===== src/rtl/imem_arbiter_pkg.sv =====
// -----------------------------------------------------------------------------
// imem_arbiter_pkg
//
// Purpose : Shared definitions for the instruction-memory arbiter and its
//           round-robin chooser. Holds the FSM state encodings, the requester
//           port ids, the watchdog counter width and the debug view struct
//           that the arbiter exposes for checkers.
//
// Contents:
//   ARB_IDLE / ARB_BUSY / ARB_RESP : arbiter FSM state encodings (2 bits)
//   ARB_P0 / ARB_P1                : requester port ids (port 0 = fetch)
//   ARB_WD_W                       : watchdog counter width (TIMEOUT <= 255)
//   arb_dbg_t                      : packed debug view of the arbiter state
//   arb_other_port()               : helper returning the opposite port id
// -----------------------------------------------------------------------------
package imem_arbiter_pkg;

    // FSM state encodings; kept as plain constants so older tools and
    // waveform viewers see stable numeric values.
    localparam logic [1:0] ARB_IDLE = 2'd0;
    localparam logic [1:0] ARB_BUSY = 2'd1;
    localparam logic [1:0] ARB_RESP = 2'd2;

    // Requester port ids.
    localparam logic ARB_P0 = 1'b0;
    localparam logic ARB_P1 = 1'b1;

    // Watchdog counter width; wide enough for any TIMEOUT in 1..255.
    localparam int ARB_WD_W = 8;

    // Debug view of the arbiter: current state, the port granted most
    // recently (also the port owning the in-flight transaction) and the
    // watchdog count.
    typedef struct packed {
        logic [1:0]          state;
        logic                last_grant;
        logic [ARB_WD_W-1:0] wd_count;
    } arb_dbg_t;

    // Opposite port id; used for the round-robin tie break.
    function automatic logic arb_other_port(input logic port);
        return ~port;
    endfunction

endpackage : imem_arbiter_pkg


===== src/rtl/imem_arbiter_rr_pick2.sv =====
// -----------------------------------------------------------------------------
// imem_arbiter_rr_pick2
//
// Purpose : Combinational two-way round-robin chooser. Given two request bits
//           and the id of the most recently granted port, returns which port
//           to grant next and whether any grant is possible at all. Pure
//           combinational so it can be shared by a later data-memory arbiter.
//
// Ports:
//   i_req0   in   1  request from port 0
//   i_req1   in   1  request from port 1
//   i_last   in   1  port id granted most recently
//   o_grant  out  1  port id to grant (meaningful only when o_valid = 1)
//   o_valid  out  1  at least one request present
// -----------------------------------------------------------------------------
module imem_arbiter_rr_pick2
    import imem_arbiter_pkg::*;
(
    input  logic i_req0,
    input  logic i_req1,
    input  logic i_last,
    output logic o_grant,
    output logic o_valid
);

    always_comb begin
        o_valid = i_req0 | i_req1;
        o_grant = ARB_P0;
        if (i_req0 && i_req1) begin
            // Tie: the port that did not win last time goes first.
            o_grant = arb_other_port(i_last);
        end else if (i_req1) begin
            o_grant = ARB_P1;
        end
    end

endmodule : imem_arbiter_rr_pick2


===== src/rtl/imem_arbiter.sv =====
// -----------------------------------------------------------------------------
// imem_arbiter
//
// Purpose : Shares the single instruction-memory port between the minuteCore
//           fetch unit (port 0, read only) and a data/debug requester (port 1,
//           read or write). Round-robin grant, one outstanding transaction,
//           and a watchdog that aborts a transaction whose memory never
//           answers.
//
// Handshake (enable/ready, same protocol imem speaks):
//   A requester raises rN_enable with a stable rN_addr (and for port 1 stable
//   r1_wr/r1_wdata) and holds them until rN_ready. rN_ready is a one-cycle
//   completion pulse; rN_data is valid in that cycle and holds its value until
//   the next completion on that port. Keeping enable high past the pulse is a
//   new request, arbitrated on the next IDLE cycle. Towards memory, mem_enable
//   is held high for the whole BUSY phase with mem_addr/mem_wr/mem_wdata
//   stable; the first cycle with mem_ready high completes the access. mem_ready
//   outside BUSY is ignored.
//
// Ports:
//   clk          in   1       clock, rising edge
//   reset        in   1       synchronous active-high reset
//   r0_addr      in   ADDR_W  fetch address
//   r0_enable    in   1       fetch request
//   r0_data      out  DATA_W  fetch read data
//   r0_ready     out  1       fetch completion pulse
//   r1_addr      in   ADDR_W  data-port address
//   r1_enable    in   1       data-port request
//   r1_wr        in   1       1 = write, 0 = read
//   r1_wdata     in   DATA_W  data-port write data
//   r1_data      out  DATA_W  data-port read data
//   r1_ready     out  1       data-port completion pulse
//   mem_addr     out  ADDR_W  imem address
//   mem_enable   out  1       imem enable
//   mem_wr       out  1       imem write strobe
//   mem_wdata    out  DATA_W  imem write data
//   mem_data     in   DATA_W  imem read data
//   mem_ready    in   1       imem ready
//   timeout_err  out  1       one-cycle pulse when the watchdog aborts
//   dbg          out  struct  FSM state, last grant and watchdog count
// -----------------------------------------------------------------------------
module imem_arbiter
    import imem_arbiter_pkg::*;
#(
    parameter int ADDR_W  = 32,
    parameter int DATA_W  = 32,
    parameter int TIMEOUT = 15
)
(
    input  logic              clk,
    input  logic              reset,
    input  logic [ADDR_W-1:0] r0_addr,
    input  logic              r0_enable,
    output logic [DATA_W-1:0] r0_data,
    output logic              r0_ready,
    input  logic [ADDR_W-1:0] r1_addr,
    input  logic              r1_enable,
    input  logic              r1_wr,
    input  logic [DATA_W-1:0] r1_wdata,
    output logic [DATA_W-1:0] r1_data,
    output logic              r1_ready,
    output logic [ADDR_W-1:0] mem_addr,
    output logic              mem_enable,
    output logic              mem_wr,
    output logic [DATA_W-1:0] mem_wdata,
    input  logic [DATA_W-1:0] mem_data,
    input  logic              mem_ready,
    output logic              timeout_err,
    output arb_dbg_t          dbg
);

    localparam logic [ARB_WD_W-1:0] WD_LIMIT = ARB_WD_W'(TIMEOUT);

    // FSM and grant bookkeeping.
    logic [1:0]          r_state;
    logic                r_last;     // most recent grant = owner of the transaction
    logic [ARB_WD_W-1:0] r_wd;
    logic                r_to;       // set when the watchdog aborted

    // Latched transaction; memory is driven only from these.
    logic [ADDR_W-1:0]   r_addr;
    logic                r_wr;
    logic [DATA_W-1:0]   r_wdata;

    // Per-port result registers.
    logic [DATA_W-1:0]   r_r0_data;
    logic [DATA_W-1:0]   r_r1_data;

    logic                w_pick;
    logic                w_pick_valid;
    logic                w_busy;
    logic                w_resp;
    logic                w_wd_expired;

    imem_arbiter_rr_pick2 u_pick (
        .i_req0  (r0_enable),
        .i_req1  (r1_enable),
        .i_last  (r_last),
        .o_grant (w_pick),
        .o_valid (w_pick_valid)
    );

    assign w_busy       = (r_state == ARB_BUSY);
    assign w_resp       = (r_state == ARB_RESP);
    assign w_wd_expired = (r_wd == WD_LIMIT);

    always_ff @(posedge clk) begin
        if (reset) begin
            r_state   <= ARB_IDLE;
            r_last    <= ARB_P1;     // port 0 wins the first tie
            r_wd      <= '0;
            r_to      <= 1'b0;
            r_addr    <= '0;
            r_wr      <= 1'b0;
            r_wdata   <= '0;
            r_r0_data <= '0;
            r_r1_data <= '0;
        end else begin
            case (r_state)
                ARB_IDLE: begin
                    if (w_pick_valid) begin
                        r_last <= w_pick;
                        r_wd   <= '0;
                        r_to   <= 1'b0;
                        if (w_pick == ARB_P1) begin
                            r_addr  <= r1_addr;
                            r_wr    <= r1_wr;
                            r_wdata <= r1_wdata;
                        end else begin
                            // Fetch port is read only.
                            r_addr  <= r0_addr;
                            r_wr    <= 1'b0;
                            r_wdata <= '0;
                        end
                        r_state <= ARB_BUSY;
                    end
                end

                ARB_BUSY: begin
                    r_wd <= r_wd + 1'b1;
                    if (mem_ready) begin
                        // A ready arriving on the expiry cycle still counts.
                        if (r_last == ARB_P1) begin
                            r_r1_data <= mem_data;
                        end else begin
                            r_r0_data <= mem_data;
                        end
                        r_state <= ARB_RESP;
                    end else if (w_wd_expired) begin
                        // Abort: the owner still gets its ready, with zero data.
                        if (r_last == ARB_P1) begin
                            r_r1_data <= '0;
                        end else begin
                            r_r0_data <= '0;
                        end
                        r_to    <= 1'b1;
                        r_state <= ARB_RESP;
                    end
                end

                ARB_RESP: begin
                    r_wd    <= '0;
                    r_to    <= 1'b0;
                    r_state <= ARB_IDLE;
                end

                default: begin
                    r_wd    <= '0;
                    r_to    <= 1'b0;
                    r_state <= ARB_IDLE;
                end
            endcase
        end
    end

    // Memory side: enable only in BUSY; write strobe qualified by BUSY so a
    // held write flag never leaks into IDLE/RESP.
    assign mem_enable = w_busy;
    assign mem_addr   = r_addr;
    assign mem_wr     = w_busy & r_wr;
    assign mem_wdata  = r_wdata;

    // Requester side: completion pulses exist only in RESP, for the owner.
    assign r0_ready    = w_resp & (r_last == ARB_P0);
    assign r1_ready    = w_resp & (r_last == ARB_P1);
    assign r0_data     = r_r0_data;
    assign r1_data     = r_r1_data;
    assign timeout_err = w_resp & r_to;

    always_comb begin
        dbg            = '0;
        dbg.state      = r_state;
        dbg.last_grant = r_last;
        dbg.wd_count   = r_wd;
    end

endmodule : imem_arbiter


===== config.mk =====
export PLATFORM = ihp-sg13g2
export DESIGN_NAME = imem_arbiter
export DESIGN_NICKNAME = d
export VERILOG_FILES = /design/src/rtl/imem_arbiter_pkg.sv /design/src/rtl/imem_arbiter_rr_pick2.sv /design/src/rtl/imem_arbiter.sv
export SDC_FILE = /design/constraint.sdc
export NUM_CORES = 1
export LEC_CHECK = 0
export BUFFER_PORTS_ARGS = -buffer_cell sg13g2_buf_2
export CORE_MARGIN = 22
export CORE_UTILIZATION = 51
export DETAILED_ROUTE_END_ITERATION = 16
export MAX_ROUTING_LAYER = Metal4
export PLACE_DENSITY = 0.82
export SLEW_MARGIN = 20
export SYNTH_ARGS = -nofsm -noshare
export SYNTH_HDL_FRONTEND = slang
export SYNTH_SLANG_ARGS = --single-unit

===== constraint.sdc =====
create_clock -name clk -period 1.1 [get_ports clk]
set_input_delay 0.11 -clock clk [delete_from_list [all_inputs] [get_ports clk]]
set_output_delay 0.11 -clock clk [all_outputs]
set_load 0.05 [all_outputs]

===== ihp-sg13g2_excerpts/config.mk =====
# From ihp-sg13g2/config.mk (excerpt)
# The design's config.mk overrides what is set with ?=.
export DONT_USE_CELLS += \
sg13g2_lgcp_1 \
sg13g2_sighold \
sg13g2_slgcp_1 \
sg13g2_dfrbp_2
export CORE_MARGIN ?= 17.5
export PLACE_DENSITY ?= 0.65
export MIN_ROUTING_LAYER    ?= Metal2
export MAX_ROUTING_LAYER    ?= Metal5

===== ihp-sg13g2_excerpts/tech.lef =====
# From ihp-sg13g2/lef/sg13g2_tech.lef (excerpt)
LAYER Metal2
  TYPE ROUTING ;
  DIRECTION VERTICAL ;
  PITCH 0.48 ;
  WIDTH 0.20 ;
END Metal2
LAYER Metal3
  TYPE ROUTING ;
  DIRECTION HORIZONTAL ;
  PITCH 0.42 ;
  WIDTH 0.20 ;
END Metal3
LAYER Metal4
  TYPE ROUTING ;
  DIRECTION VERTICAL ;
  PITCH 0.48 ;
  WIDTH 0.20 ;
END Metal4
LAYER Metal5
  TYPE ROUTING ;
  DIRECTION HORIZONTAL ;
  PITCH 0.42 ;
  WIDTH 0.20 ;
END Metal5
# From ihp-sg13g2/lef/sg13g2_stdcell.lef (excerpt)
SITE CoreSite
  CLASS CORE ;
  SIZE 0.48 BY 3.78 ;
END CoreSite

===== ihp-sg13g2_excerpts/setRC.tcl =====
# From ihp-sg13g2/setRC.tcl (excerpt)
# Resistance in kohm and capacitance in pF, per um of wire. Final timing uses extracted values instead.
set_layer_rc -layer Metal2 -resistance 2.53519E-03 -capacitance 1.69121E-04
set_layer_rc -layer Metal3 -resistance 1.54329E-03 -capacitance 1.82832E-04
set_layer_rc -layer Metal4 -resistance 6.31424E-04 -capacitance 1.66454E-04
set_layer_rc -layer Metal5 -resistance 6.84051E-04 -capacitance 8.57431E-05
set_wire_rc -signal -resistance 2.07259E-03 -capacitance 1.73072E-04
set_wire_rc -clock -resistance 2.48603E-03 -capacitance 1.44812E-04

===== ihp-sg13g2_excerpts/cells.lib =====
/* An excerpt, not the whole library; the values are those that the flow read. It holds, for a
   selection of cell families, the type with the most instances after synthesis of run 1. Some cells
   of the worst setup path after synthesis of run 1 are included. Delay tables are given for some
   arcs of that path, cut to the rows and columns near its slews and loads. Further tables are
   examples, with their first few index points only. Everything else is left out. */
/* ihp-sg13g2/lib/sg13g2_stdcell_typ_1p20V_25C.lib */
library (sg13g2_stdcell_typ_1p20V_25C) {
  delay_model : table_lookup;
  capacitive_load_unit (1,pf);
  leakage_power_unit : "1pW";
  time_unit : "1ns";
  voltage_unit : "1V";
  input_threshold_pct_fall : 50;
  input_threshold_pct_rise : 50;
  nom_temperature : 25;
  nom_voltage : 1.2;
  output_threshold_pct_fall : 50;
  output_threshold_pct_rise : 50;
  slew_lower_threshold_pct_fall : 20;
  slew_lower_threshold_pct_rise : 20;
  slew_upper_threshold_pct_fall : 80;
  slew_upper_threshold_pct_rise : 80;
  operating_conditions (sg13g2_stdcell_typ_1p20V_25C) {
    process : 1;
    temperature : 25;
    voltage : 1.2;
  }
  lu_table_template (TIMING_DELAY_7x7ds1) {
    variable_1 : input_net_transition;
    variable_2 : total_output_net_capacitance;
  }
  power_lut_template (passive_POWER_7x1ds1) {
    variable_1 : input_transition_time;
  }
  cell (sg13g2_a21oi_1) {
    area : 9.072;
    cell_leakage_power : 114.477;
    pin (Y) {
      direction : "output";
      function : "!((A1*A2)+B1)";
      timing () {
        related_pin : "A1";
        timing_sense : negative_unate;
        timing_type : combinational;
        cell_rise (TIMING_DELAY_7x7ds1) {
          index_1 ("0.0186, 0.0966");
          index_2 ("0.001, 0.0234, 0.039");
          values ( \
            "0.0469102, 0.178703, 0.268736", \
            "0.0726478, 0.211162, 0.301619" \
          );
        }
      }
    }
    pin (A1) {
      direction : "input";
      capacitance : 0.00301392;
      rise_capacitance : 0.00298592;
      fall_capacitance : 0.00304192;
    }
    pin (A2) {
      direction : "input";
      capacitance : 0.00304949;
      rise_capacitance : 0.00309582;
      fall_capacitance : 0.00300316;
    }
    pin (B1) {
      direction : "input";
      capacitance : 0.00287829;
      rise_capacitance : 0.0029488;
      fall_capacitance : 0.00280779;
    }
  }
  cell (sg13g2_and2_1) {
    area : 9.072;
    pin (X) {
      direction : "output";
      function : "(A*B)";
      timing () {
        related_pin : "B";
        timing_sense : positive_unate;
        timing_type : combinational;
        cell_rise (TIMING_DELAY_7x7ds1) {
          index_1 ("0.0186, 0.0966");
          index_2 ("0.001, 0.0234");
          values ( \
            "0.0708644, 0.139707", \
            "0.101782, 0.171414" \
          );
        }
      }
    }
    pin (A) {
      direction : "input";
      capacitance : 0.00254256;
      rise_capacitance : 0.00254437;
      fall_capacitance : 0.00254074;
    }
    pin (B) {
      direction : "input";
      capacitance : 0.00253612;
      rise_capacitance : 0.0025895;
      fall_capacitance : 0.00248274;
    }
  }
  cell (sg13g2_and3_1) {
    area : 12.7008;
    cell_leakage_power : 146.662;
    pin (X) {
      direction : "output";
      function : "(A*B*C)";
    }
    pin (A) {
      direction : "input";
      capacitance : 0.00253572;
      rise_capacitance : 0.0025286;
      fall_capacitance : 0.00254283;
    }
    pin (B) {
      direction : "input";
      capacitance : 0.00251441;
      rise_capacitance : 0.00255653;
      fall_capacitance : 0.00247229;
    }
    pin (C) {
      direction : "input";
      capacitance : 0.00252248;
      rise_capacitance : 0.00257661;
      fall_capacitance : 0.00246835;
    }
  }
  cell (sg13g2_buf_16) {
    area : 45.36;
    pin (X) {
      direction : "output";
      function : "A";
      timing () {
        related_pin : "A";
        timing_sense : positive_unate;
        timing_type : combinational;
        cell_rise (TIMING_DELAY_7x7ds1) {
          index_1 ("0.0186, 0.0966");
          index_2 ("0.001, 0.3744");
          values ( \
            "0.0559696, 0.129942", \
            "0.09361, 0.168776" \
          );
        }
      }
    }
    pin (A) {
      direction : "input";
      capacitance : 0.0170499;
      rise_capacitance : 0.0173358;
      fall_capacitance : 0.016764;
    }
  }
  cell (sg13g2_dfrbpq_1) {
    area : 48.9888;
    cell_leakage_power : 510.516;
    pin (Q) {
      direction : "output";
      function : "IQ";
      timing () {
        related_pin : "CLK";
        timing_sense : non_unate;
        timing_type : rising_edge;
        cell_rise (TIMING_DELAY_7x7ds1) {
          index_1 ("0.0186, 0.0966");
          index_2 ("0.0234, 0.039, 0.0648");
          values ( \
            "0.221556, 0.264872, 0.336742", \
            "0.259702, 0.303134, 0.374646" \
          );
        }
      }
    }
    pin (CLK) {
      direction : "input";
      capacitance : 0.00276968;
      rise_capacitance : 0.00296935;
      fall_capacitance : 0.00253673;
      internal_power () {
        rise_power (passive_POWER_7x1ds1) {
          index_1 ("0.0186, 0.0966");
          values ( \
            "0.0110468, 0.0106605" \
          );
        }
      }
    }
    pin (D) {
      direction : "input";
      capacitance : 0.00141962;
      rise_capacitance : 0.00140953;
      fall_capacitance : 0.00142972;
    }
    pin (RESET_B) {
      direction : "input";
      capacitance : 0.00508666;
      rise_capacitance : 0.00509659;
      fall_capacitance : 0.00507838;
    }
    ff (IQ,IQN) {
      clear : "RESET_B'";
      clocked_on : "CLK";
      next_state : "D";
    }
  }
  cell (sg13g2_inv_4) {
    area : 10.8864;
    pin (Y) {
      direction : "output";
      function : "!(A)";
      timing () {
        related_pin : "A";
        timing_sense : negative_unate;
        timing_type : combinational;
        cell_rise (TIMING_DELAY_7x7ds1) {
          index_1 ("0.0186, 0.0966, 0.174");
          index_2 ("0.001, 0.0936");
          values ( \
            "0.01671, 0.0844096", \
            "0.031066, 0.126824", \
            "0.0379709, 0.16034" \
          );
        }
      }
    }
    pin (A) {
      direction : "input";
      capacitance : 0.0112211;
      rise_capacitance : 0.0114223;
      fall_capacitance : 0.0110198;
    }
  }
  cell (sg13g2_nand3_1) {
    area : 9.072;
    cell_leakage_power : 87.1848;
    pin (Y) {
      direction : "output";
      function : "!(A*B*C)";
      timing () {
        related_pin : "C";
        timing_sense : negative_unate;
        timing_type : combinational;
        cell_fall (TIMING_DELAY_7x7ds1) {
          index_1 ("0.0186, 0.0966");
          index_2 ("0.001, 0.0234");
          values ( \
            "0.0571511, 0.192513", \
            "0.0828929, 0.223763" \
          );
        }
      }
    }
    pin (A) {
      direction : "input";
      capacitance : 0.00287977;
      rise_capacitance : 0.00291574;
      fall_capacitance : 0.0028438;
    }
    pin (B) {
      direction : "input";
      capacitance : 0.00300949;
      rise_capacitance : 0.00311491;
      fall_capacitance : 0.00290407;
    }
    pin (C) {
      direction : "input";
      capacitance : 0.00297917;
      rise_capacitance : 0.00310025;
      fall_capacitance : 0.00285809;
    }
  }
  cell (sg13g2_o21ai_1) {
    area : 9.072;
    cell_leakage_power : 126.64;
    pin (Y) {
      direction : "output";
      function : "!((A1+A2)*B1)";
    }
    pin (A1) {
      direction : "input";
      capacitance : 0.00337155;
      rise_capacitance : 0.00346418;
      fall_capacitance : 0.00327892;
    }
    pin (A2) {
      direction : "input";
      capacitance : 0.0033406;
      rise_capacitance : 0.00352754;
      fall_capacitance : 0.00315366;
    }
    pin (B1) {
      direction : "input";
      capacitance : 0.00320963;
      rise_capacitance : 0.00329962;
      fall_capacitance : 0.00311964;
    }
  }
}

The excerpt's cells in the synthesized netlist of run 1 --
Cells by type:
- a21oi_1 | number 166, total area 1506.0 um^2
- dfrbpq_1 | number 141, total area 6907.4 um^2
- nand3_1 | number 100, total area 907.2 um^2
- o21ai_1 | number 98, total area 889.1 um^2
- and3_1 | number 33, total area 419.1 um^2
- and2_1 | number 5, total area 45.4 um^2
- buf_16 | number 3, total area 136.1 um^2
- inv_4 | number 1, total area 10.9 um^2
- types not in the excerpt (21) | number 157, total area 1660.2 um^2
- all cells | number 704, total area 12481.3 um^2

Slew, load and delay along the worst setup path after synthesis of run 1 --
Ideal clock, no wire load.
Start of the path: path type register to register, clock arrival at the launching flip-flop 0.0000 ns
Arcs:
- dfrbpq_1 | pins CLK->Q, transitions rise->rise, slew at the input 0.0000 ns, fanout 2, load capacitance 0.0539 pF, arc delay 0.2972 ns
- buf_4 | pins A->X, transitions rise->rise, slew at the input 0.2252 ns, fanout 7, load capacitance 0.0233 pF, arc delay 0.1760 ns
- nand2b_2 | pins B->Y, transitions rise->fall, slew at the input 0.0491 ns, fanout 5, load capacitance 0.0252 pF, arc delay 0.0935 ns
- inv_4 | pins A->Y, transitions fall->rise, slew at the input 0.0894 ns, fanout 7, load capacitance 0.0729 pF, arc delay 0.1021 ns
- and2_1 | pins B->X, transitions rise->rise, slew at the input 0.0894 ns, fanout 1, load capacitance 0.0087 pF, arc delay 0.1229 ns
- buf_8 | pins A->X, transitions rise->rise, slew at the input 0.0497 ns, fanout 5, load capacitance 0.0582 pF, arc delay 0.0935 ns
- buf_16 | pins A->X, transitions rise->rise, slew at the input 0.0432 ns, fanout 10, load capacitance 0.0310 pF, arc delay 0.0738 ns
- nand3_1 | pins C->Y, transitions rise->fall, slew at the input 0.0228 ns, fanout 1, load capacitance 0.0030 pF, arc delay 0.0709 ns
- a21oi_1 | pins A1->Y, transitions fall->rise, slew at the input 0.0590 ns, fanout 1, load capacitance 0.0014 pF, arc delay 0.0627 ns
End of the path: arrival 1.0927 ns, required time 0.9738 ns, slack -0.1188 ns

==> flow_summary.yaml, run 1 <==
status:
  outcome: "complete, but fails checks"
  violations: "max-fanout violations, negative setup slack"
cts:
  clock_path_buffers: 3
  h-tree-depth: 5
  numCtsBuffers: 49
  clk_pin_slew_ps: 30
  cts_root_buf: "buf_8"
  clk_latency_ps: 370
  cts_sinks: 141
  cts_tree: "built"
placed_design:
  gp_congestion: 0.8092
  port_buffers: 277
  preCtsSetupSlack_ps: -56.82
  dpl.hpwl_mm: 27.45
floorplanning:
  taps: 0
  rows: 41
  dieArea_sq_um: 40180
  die_y_um: 200.4
  die_w_um: 200.4
  pin_count: 278
  core_area_sq_um: 24180
  start_util: 0.5162
worst_setup_path:
  reg2regPathDepth: 7
  crit_type: "reg -> reg"
  worstPathMaxFanout: 8
  r2r_slack_ps: -70
  reg2reg_from: "r_wd[6]"
  crit_arrival_ps: 1410
  start_kind: "register"
  critPathCapture: "r1_data[14]"
  worstPathRequired_ps: 1340
  setup.worst_path.end_class: "register"
  setup.worst_path.start: "r_wd[6]"
  r2r_end: "r1_data[14]"
layout:
  area_growth_pct: 62.48
  drive_gt1_frac: 0.3100
  n_antenna_cell: 0
  final_core_util: 0.8388
  final.fill_count: 758
  layout.cells.most_common: "buf_2"
  nets: 1497
  final_cell_mix: "buf_2 (301), a21oi_1 (157), tiehi (141)"
power_and_ir_drop:
  leakage_nw: 467.2
  p_sw_frac: 0.2170
  clkPwrFrac: 0.396
  combPwrFrac: 0.143
  p_sw_w: 0.003476
  vdd_drop_max_mv: 15.93
  powerDensity_nw_per_um2: 790.1
  intPower_w: 0.01254
  p_seq_frac: 0.462
logic_synthesis:
  synth_mux_area_frac: 0
  netlist_area_sq_um: 12480
  synth_warnings: 1
  postSynthCellCount: 704
  synthXorXnorAreaFrac: 0.006978
  seq_area_frac_synth: 0.5534
  synth.avg_cell_area_sq_um: 17.73
  synth_top_area_cell: "dfrbpq_1"
  yosys_register_bits: 141
  netlist.area_leader.share: 0.5534
  ys_types: 29
  yosys.area_share.simple: 0.1557
  synth_comb_area_leader: "compound AO/OA/AOI/OAI gates"
  ys_top_cells_by_area: "dfrbpq_1 (55%), a21oi_1 (12%), nand3_1 (7.3%)"
  synth_compound_area_frac: 0.1931
timing:
  slew_headroom: 0.9120
  fin_ws_ps: -72.22
  finalSetupViolCount: 27
  clock_skew_ps: 7.029
  rsz0062_at_grt: "yes"
  tightest_slew_ps: 220.8
  report.final.slew_viol_count: 0
  fin_crit_ps: 1172
  fin_crit_sh: 1.066
  hold_viol_final: 0
  final.setup.tns_ps: -701.6
  drv_fanout: 1
  fmax_ghz: 0.8531
global_route:
  grt-ovfl-total: 0
  grt_start_max_net_pins: 17
  antenna_found_initial: 0
  grt_pass1_wl_mm: 62.99
  globalRouteTotalUtil: 0.1983
  grt_pass1_vias: 7932
drt:
  viasPerCell: 6.306
  dr.pass1.iters: 6
  drc: 0
  num_vias: 8665
  ant_nets: 0
  wl_mm: 46.70
  routedWlPerCell_um: 33.99
  drt_iter0_markers: 899
job:
  drv_cap: 0
worst_hold_path:
  hp-class: "in -> reg"
[logic make-up after synthesis]
logic type	Yosys count
AO/OA/AOI/OAI	265
AND/OR/NAND/NOR	205
buffers and inverters	86
XOR/XNOR	6
other	1
flip-flops	141
[state kept, by name, summed over array words and instances, names as in the netlist]
| register | flops |
|---|---|
| mem_addr | 32 |
| mem_wdata | 32 |
| r0_data | 32 |
| r1_data | 32 |
| r_wd | 8 |
| r_state | 2 |
| r_last | 1 |
| r_to | 1 |
| r_wr | 1 |
[power by group through the flow]
stage	logic [W]	registers [W]	clock network (W)
4_1_cts	0.00201	0.00738	0.00626
3_3_place_gp	0.00170	0.00742	0
2_1_floorplan	0.000743	0.00783	0
6_report	0.00229	0.00739	0.00634
3_5_place_dp	0.00173	0.00743	0
5_1_grt	0.00239	0.00741	0.00659
[how the worst min path moves through the flow]
stage / startpoint / endpoint / slack [ps] / cells past startpoint
after global routing: r1_addr[2] / mem_addr[2] / 1 / 4
after global placement: mem_wdata[4] / mem_wdata[4] / 280 / 2
after floorplan: mem_data[30] / r0_data[30] / 220 / 2
after detailed placement: mem_wdata[20] / mem_wdata[20] / 290 / 2
final: r1_addr[22] / mem_addr[22] / 20 / 4
after CTS: r1_addr[22] / mem_addr[22] / 0.06 / 4
[routing by layer]
layer,vias to the layer above,global-route usage,wire (um)
Metal2,4114,0.3828,23260
Metal1,3807,-,-
Metal3,744,0.1955,18170
Metal4,0,0.01758,5273
Metal5,-,-,0
[cell usage after synthesis (all sizes together)]
library cell	number
and2	5
and3	33
nor3	2
nand3	100
inv	5
tiehi	1
nor4	2
nor2b	2
and4	1
or4	1
xor2	6
dfrbpq	141
buf	81
nand2	40
a21oi	167
o21ai	98
nor2	12
nand2b	2
or3	1
nand4	4
[through the flow]
step	hold WS [ps]	total power (W)	cell area (sq um)	std cells
2_1_floorplan	219.3	0.008568	13510	844
3_3_place_gp	276.9	0.009124	16160	1176
3_5_place_dp	286.2	0.009164	16170	1177
4_1_cts	0.05559	0.01565	19760	1362
5_1_grt	1.070	0.01639	20280	1374
6_report	15.90	0.01602	20280	1374
[critical path: stages (launching register included)]
cell	delay [ps]
dfrbpq_2	190
nor4_2	180
a21oi_2	160
buf_8	120
buf_8	80
buf_16	70
o21ai_1	120
a21oi_2	120
[cell type report]
| type | count | area (sq um) | share of cell area |
|---|---|---|---|
| multi-input cells | 476 | 4514 | 0.2226 |
| flip-flops and latches | 141 | 6922 | 0.3413 |
| clock buffers | 49 | 1504 | 0.07417 |
| tie cells | 141 | 1023 | 0.05046 |
| repair buffers | 549 | 6213 | 0.3063 |
| inverters | 5 | 32.66 | 0.001610 |
| clock inverters | 13 | 70.76 | 0.003489 |
[repair_timing]
| action | CTS | global route |
|---|---|---|
| setup buffers | 12 | 13 |
| pin swaps | 12 | 97 |
| hold endpoints to repair | 129 | 0 |
| setup endpoints to repair | 29 | 117 |
| hold buffers | 111 | 0 |
| gates resized for setup | 20 | 67 |
Note: power is estimated with default switching activity, not from simulation.
==> run 2, diff against run 1 <==
--- a/config.mk
+++ b/config.mk
@@ -6,11 +6,11 @@
 export NUM_CORES = 1
 export LEC_CHECK = 0
 export BUFFER_PORTS_ARGS = -buffer_cell sg13g2_buf_2
-export CORE_MARGIN = 22
 export CORE_UTILIZATION = 51
 export DETAILED_ROUTE_END_ITERATION = 16
 export MAX_ROUTING_LAYER = Metal4
 export PLACE_DENSITY = 0.82
+export RECOVER_POWER = 25
 export SLEW_MARGIN = 20
 export SYNTH_ARGS = -nofsm -noshare
 export SYNTH_HDL_FRONTEND = slang
==> run 2 against run 1 <==
The run still ends with max-fanout violations, negative setup slack unresolved. First-iteration DRC count up 4.6%. Sequential share of layout area down 0.27 points. Critical path type unchanged. Combinational power up 3%. Die area down 8.8%. Non-clock buffer count up 9. Via count up 1.6%.
==> flow_summary.yaml, run 2 (same netlist as run 1, synthesis figures left out) <==
timing:
  fin_crit_ps: 1296
  fin_crit_sh: 1.178
  rsz0062_at_grt: "yes"
  fin_ws_ps: -196.1
  hold_viol_final: 0
  tightest_slew_ps: 371.8
  clock_skew_ps: 10.40
  drv_fanout: 1
  whs_ps: 23.53
  slew_headroom: 0.8517
  fmax_ghz: 0.7716
  final.setup.tns_ps: -655.6
  finalSetupViolCount: 18
  report.final.slew_viol_count: 0
floorplanning:
  start_util: 0.5162
  rows: 41
  dieArea_sq_um: 36650
  die_y_um: 191.4
  die_w_um: 191.4
  core_area_sq_um: 24180
  pin_count: 278
  taps: 0
power_and_ir_drop:
  clkPwrFrac: 0.395
  p_sw_w: 0.003531
  p_seq_frac: 0.459
  vdd_drop_max_mv: 7.835
  powerDensity_nw_per_um2: 788.7
  p_sw_frac: 0.2192
  intPower_w: 0.01258
  leakage_nw: 464.8
  combPwrFrac: 0.146
worst_setup_path:
  crit_arrival_ps: 1500
  start_kind: "register"
  crit_type: "reg -> reg"
  worstPathRequired_ps: 1310
  worstPathMaxFanout: 8
  setup.worst_path.end_class: "register"
layout:
  n_antenna_cell: 0
  design_area_sq_um: 20430
  final_core_util: 0.8450
  layout.cells.most_common: "buf_2"
  nets: 1506
  area_growth_pct: 63.69
  final_cell_mix: "buf_2 (241), a21oi_1 (155), buf_1 (154)"
  drive_gt1_frac: 0.2675
drt:
  dr.pass1.iters: 4
  num_vias: 8800
  wl_mm: 47.88
  ant_nets: 0
  drc: 0
  drt_iter0_markers: 940
  routedWlPerCell_um: 34.62
  viasPerCell: 6.363
cts:
  cts_sinks: 141
  cts_root_buf: "buf_8"
  numCtsBuffers: 49
  clock_path_buffers: 3
  clk_pin_slew_ps: 30
  clk_latency_ps: 380
  h-tree-depth: 5
  cts_tree: "built"
status:
  violations: "max-fanout violations, negative setup slack"
  outcome: "complete, but fails checks"
global_route:
  globalRouteTotalUtil: 0.2175
  grt_start_max_net_pins: 17
  grt-ovfl-total: 0
  antenna_found_initial: 0
  grt_pass1_wl_mm: 63.66
  grt_pass1_vias: 8084
placed_design:
  port_buffers: 277
  place_area_sq_um: 16210
  gp_congestion: 0.7984
  dpl.hpwl_mm: 26.33
worst_hold_path:
  hp-class: "in -> reg"
job:
  drv_cap: 0
[run 2: power groups by stage]
stage	Combinational, W	Sequential, W	Clock, W
CTS	0.00205	0.00738	0.00623
global placement	0.00173	0.00743	0
detailed placement	0.00175	0.00744	0
finish	0.00235	0.00740	0.00636
global route	0.00247	0.00741	0.00661
floorplan	0.000743	0.00783	0
[run 2: repair_timing]
| item | CTS | global route |
|---|---|---|
| hold buffers | 115 | 1 |
| endpoints found under the setup margin | 13 | 112 |
| gates resized for setup | 20 | 69 |
| pin swaps | 4 | 135 |
| endpoints found under the hold margin | 130 | 1 |
| setup buffers | 11 | 20 |
[run 2: worst paths after layout]
kind         depth (start not counted)           from  slack [ps]            end
max                                  6     r_state[1]        -200     r0_data[6]
min                                  4     r1_addr[4]          20    mem_addr[4]
max reg2reg                          6     r_state[1]        -200     r0_data[6]
min reg2reg                          2  mem_wdata[31]         290  mem_wdata[31]
[run 2: cell type report]
cell class                      instances  area (sq um)
Sequential cell                       141          6918
Timing Repair Buffer                  558          6356
Multi-Input combinational cell        476          4525
Fill cell                             741          3747
Clock buffer                           49          1504
Tie cell                              141          1023
Clock inverter                         13         70.76
Inverter                                5         32.66
[run 2: worst max-delay path, cell delays in order, from the launching register on]
cell and delay, ps:
dfrbpq_2 190, nand2b_2 140, nor2_2 100, buf_1 120
buf_2 150, nand3_1 220, a21oi_1 220
[run 2: per-stage QoR]
step	setup slack, ps	instances	power [W]
floorplan	-27.96	844	0.008568
finish	-196.1	1383	0.01611
global route	-244.8	1383	0.01649
CTS	-28.91	1362	0.01566
global placement	11.91	1174	0.009157
detailed placement	3.523	1174	0.009188
[run 2: metal layers]
layer,track usage,up-vias,routed length [um]
Metal4,0.03168,0,7274
Metal3,0.2039,814,17440
Metal1,-,3825,-
Metal5,-,-,0
Metal2,0.4209,4161,23170
==> run 3, diff against run 2 <==
--- a/config.mk
+++ b/config.mk
@@ -5,12 +5,13 @@
 export SDC_FILE = /design/constraint.sdc
 export NUM_CORES = 1
 export LEC_CHECK = 0
-export BUFFER_PORTS_ARGS = -buffer_cell sg13g2_buf_2
-export CORE_UTILIZATION = 51
+export BUFFER_PORTS_ARGS = -buffer_cell sg13g2_buf_4
+export CORE_UTILIZATION = 40
 export DETAILED_ROUTE_END_ITERATION = 16
 export MAX_ROUTING_LAYER = Metal4
-export PLACE_DENSITY = 0.82
+export PLACE_DENSITY = 0.67
 export RECOVER_POWER = 25
+export SKIP_LAST_GASP = 1
 export SLEW_MARGIN = 20
 export SYNTH_ARGS = -nofsm -noshare
 export SYNTH_HDL_FRONTEND = slang
==> run 3 against run 2 <==
Combinational power is 6% lower. Flip-flop and latch count stayed put. The flow still finishes with violations (max-fanout violations, negative setup slack). Cell count fell by 1.8%. Fmax increased by 18%. Register-to-register slack improved by 220 ps. Largest power group unchanged. Clock skew grew 0.98 ps. Hold slack lost 11 ps.
==> flow_summary.yaml, run 3 (same netlist as run 1, synthesis figures left out) <==
status:
  outcome: "complete, but fails checks"
  violations: "max-fanout violations, negative setup slack"
timing:
  rsz0062_at_grt: "yes"
  drv_fanout: 1
  fmax_ghz: 0.9086
  report.final.slew_viol_count: 0
  fin_ws_ps: -0.5984
  fin_crit_sh: 1.001
  hold_viol_final: 0
  finalSetupViolCount: 1
  slew_headroom: 0.8920
  tightest_slew_ps: 270.9
  clock_skew_ps: 11.38
  fin_crit_ps: 1101
  whs_ps: 12.05
layout:
  area_growth_pct: 67.42
  layout.cells.most_common: "buf_4"
  fin_cells: 1358
  nets: 1481
  n_antenna_cell: 0
  design_area_sq_um: 20900
  final_cell_mix: "buf_4 (229), a21oi_1 (164), buf_1 (147)"
  drive_gt1_frac: 0.2541
floorplanning:
  start_util: 0.4075
  taps: 0
  die_w_um: 211.6
  dieArea_sq_um: 44790
  pin_count: 278
  rows: 46
  die_y_um: 211.6
  core_area_sq_um: 30630
global_route:
  grt_start_max_net_pins: 17
  globalRouteTotalUtil: 0.1499
  grt_pass1_wl_mm: 55.73
  grt_pass1_vias: 7868
  grt-ovfl-total: 0
  antenna_found_initial: 0
drt:
  routedWlPerCell_um: 27.02
  viasPerCell: 5.391
  dr.pass1.iters: 4
  wl_mm: 36.69
  num_vias: 7321
  drt_iter0_markers: 389
  ant_nets: 0
  drc: 0
worst_hold_path:
  worstHoldStart: "r1_addr[14]"
  hp-class: "in -> reg"
  holdPathStages: 4
  whs_endpoint: "mem_addr[14]"
worst_setup_path:
  r2r_slack_ps: 20
  cp_slowest_stage_delay_ps: 200
  path_delay_family: "simple AND/OR/NAND/NOR gates"
  critPathBufInv: 2
  reg2reg_from: "r_state[1]"
  crit_arrival_ps: 990
  reg2regPathDepth: 7
  cpMaxStageDelayCell: "dfrbpq_2"
  critical_path.cell_chain: "buf_8 -> nor2b_2 -> nor2b_2 -> buf_8"
  r2r_end: "mem_wdata[15]"
  worstPathRequired_ps: 990
  worstPathMaxFanout: 4
  crit_type: "reg -> out"
  setup.worst_path.end_class: "output pin"
  start_kind: "register"
cts:
  cts_root_buf: "buf_8"
  h-tree-depth: 5
  clk_latency_ps: 370
  numCtsBuffers: 49
  clock_path_buffers: 3
  cts_tree: "built"
  cts_sinks: 141
  clk_pin_slew_ps: 30
placed_design:
  port_buffers: 277
  gp_congestion: 0.7650
  dpl.hpwl_mm: 28.16
  dp_cells: 1178
  preCtsSetupSlack_ps: 4.793
  place_area_sq_um: 17720
power_and_ir_drop:
  powerDensity_nw_per_um2: 757.4
  vdd_drop_max_mv: 11.44
  leakage_nw: 811.2
job:
  drv_cap: 0
==> run 3: timing repair <==
item	CTS	global route
endpoints found under the setup margin	5	97
gates resized for setup	11	23
setup buffers	3	5
pin swaps	1	10
hold buffers	111	0
hold endpoints to repair	127	0
==> run 3: through the flow <==
stage	util	total power [W]	TNS [ps]
6_report	0.6822	0.01583	-0.5984
3_5_place_dp	0.5785	0.009424	0
3_3_place_gp	0.5785	0.009406	0
4_1_cts	0.6917	0.01592	-56.66
2_1_floorplan	-	0.008568	-827.7
5_1_grt	0.6822	0.01632	-899.8
==> run 3: final cells by class <==
cell class	count	area, sq um
clock buffers	49	1504
clock inverters	13	70.76
fillers	1415	9734
inverters	5	32.66
multi-input cells	476	4465
flip-flops and latches	141	6918
tie cells	141	1023
repair buffers	533	6882
==> run 3: how the worst max path moves through the flow <==
stage                     slack (ps)            to        from  cells past startpoint
after CTS                        -30      r0_ready  r_state[1]                      4
after global placement            40  mem_addr[21]   r0_enable                      8
after global routing             -50      r0_ready  r_state[1]                      4
after detailed placement           5  mem_addr[27]   r1_enable                      8
final                           -0.6      r0_ready  r_state[1]                      4
after floorplan                  -30   r1_data[10]  r_state[1]                      8
==> run 3: tightest hold or removal path: stages <==
cell     delay (ps)
buf_4            60
and3_1           70
a21oi_1          50
a21oi_1          60
==> run 3: where the power goes <==
part	switching, W	internal, W
clock	0.00188	0.00434
combinational	0.00125	0.000967
sequential	0.000102	0.00728
==> run 3: metal layers <==
layer   vias to the layer above  wire [um]  GRT usage
Metal1                     3760          -          -
Metal4                        0        711   0.001878
Metal3                      145      16770     0.1764
Metal2                     3416      19210     0.2637
Metal5                        -          0          -
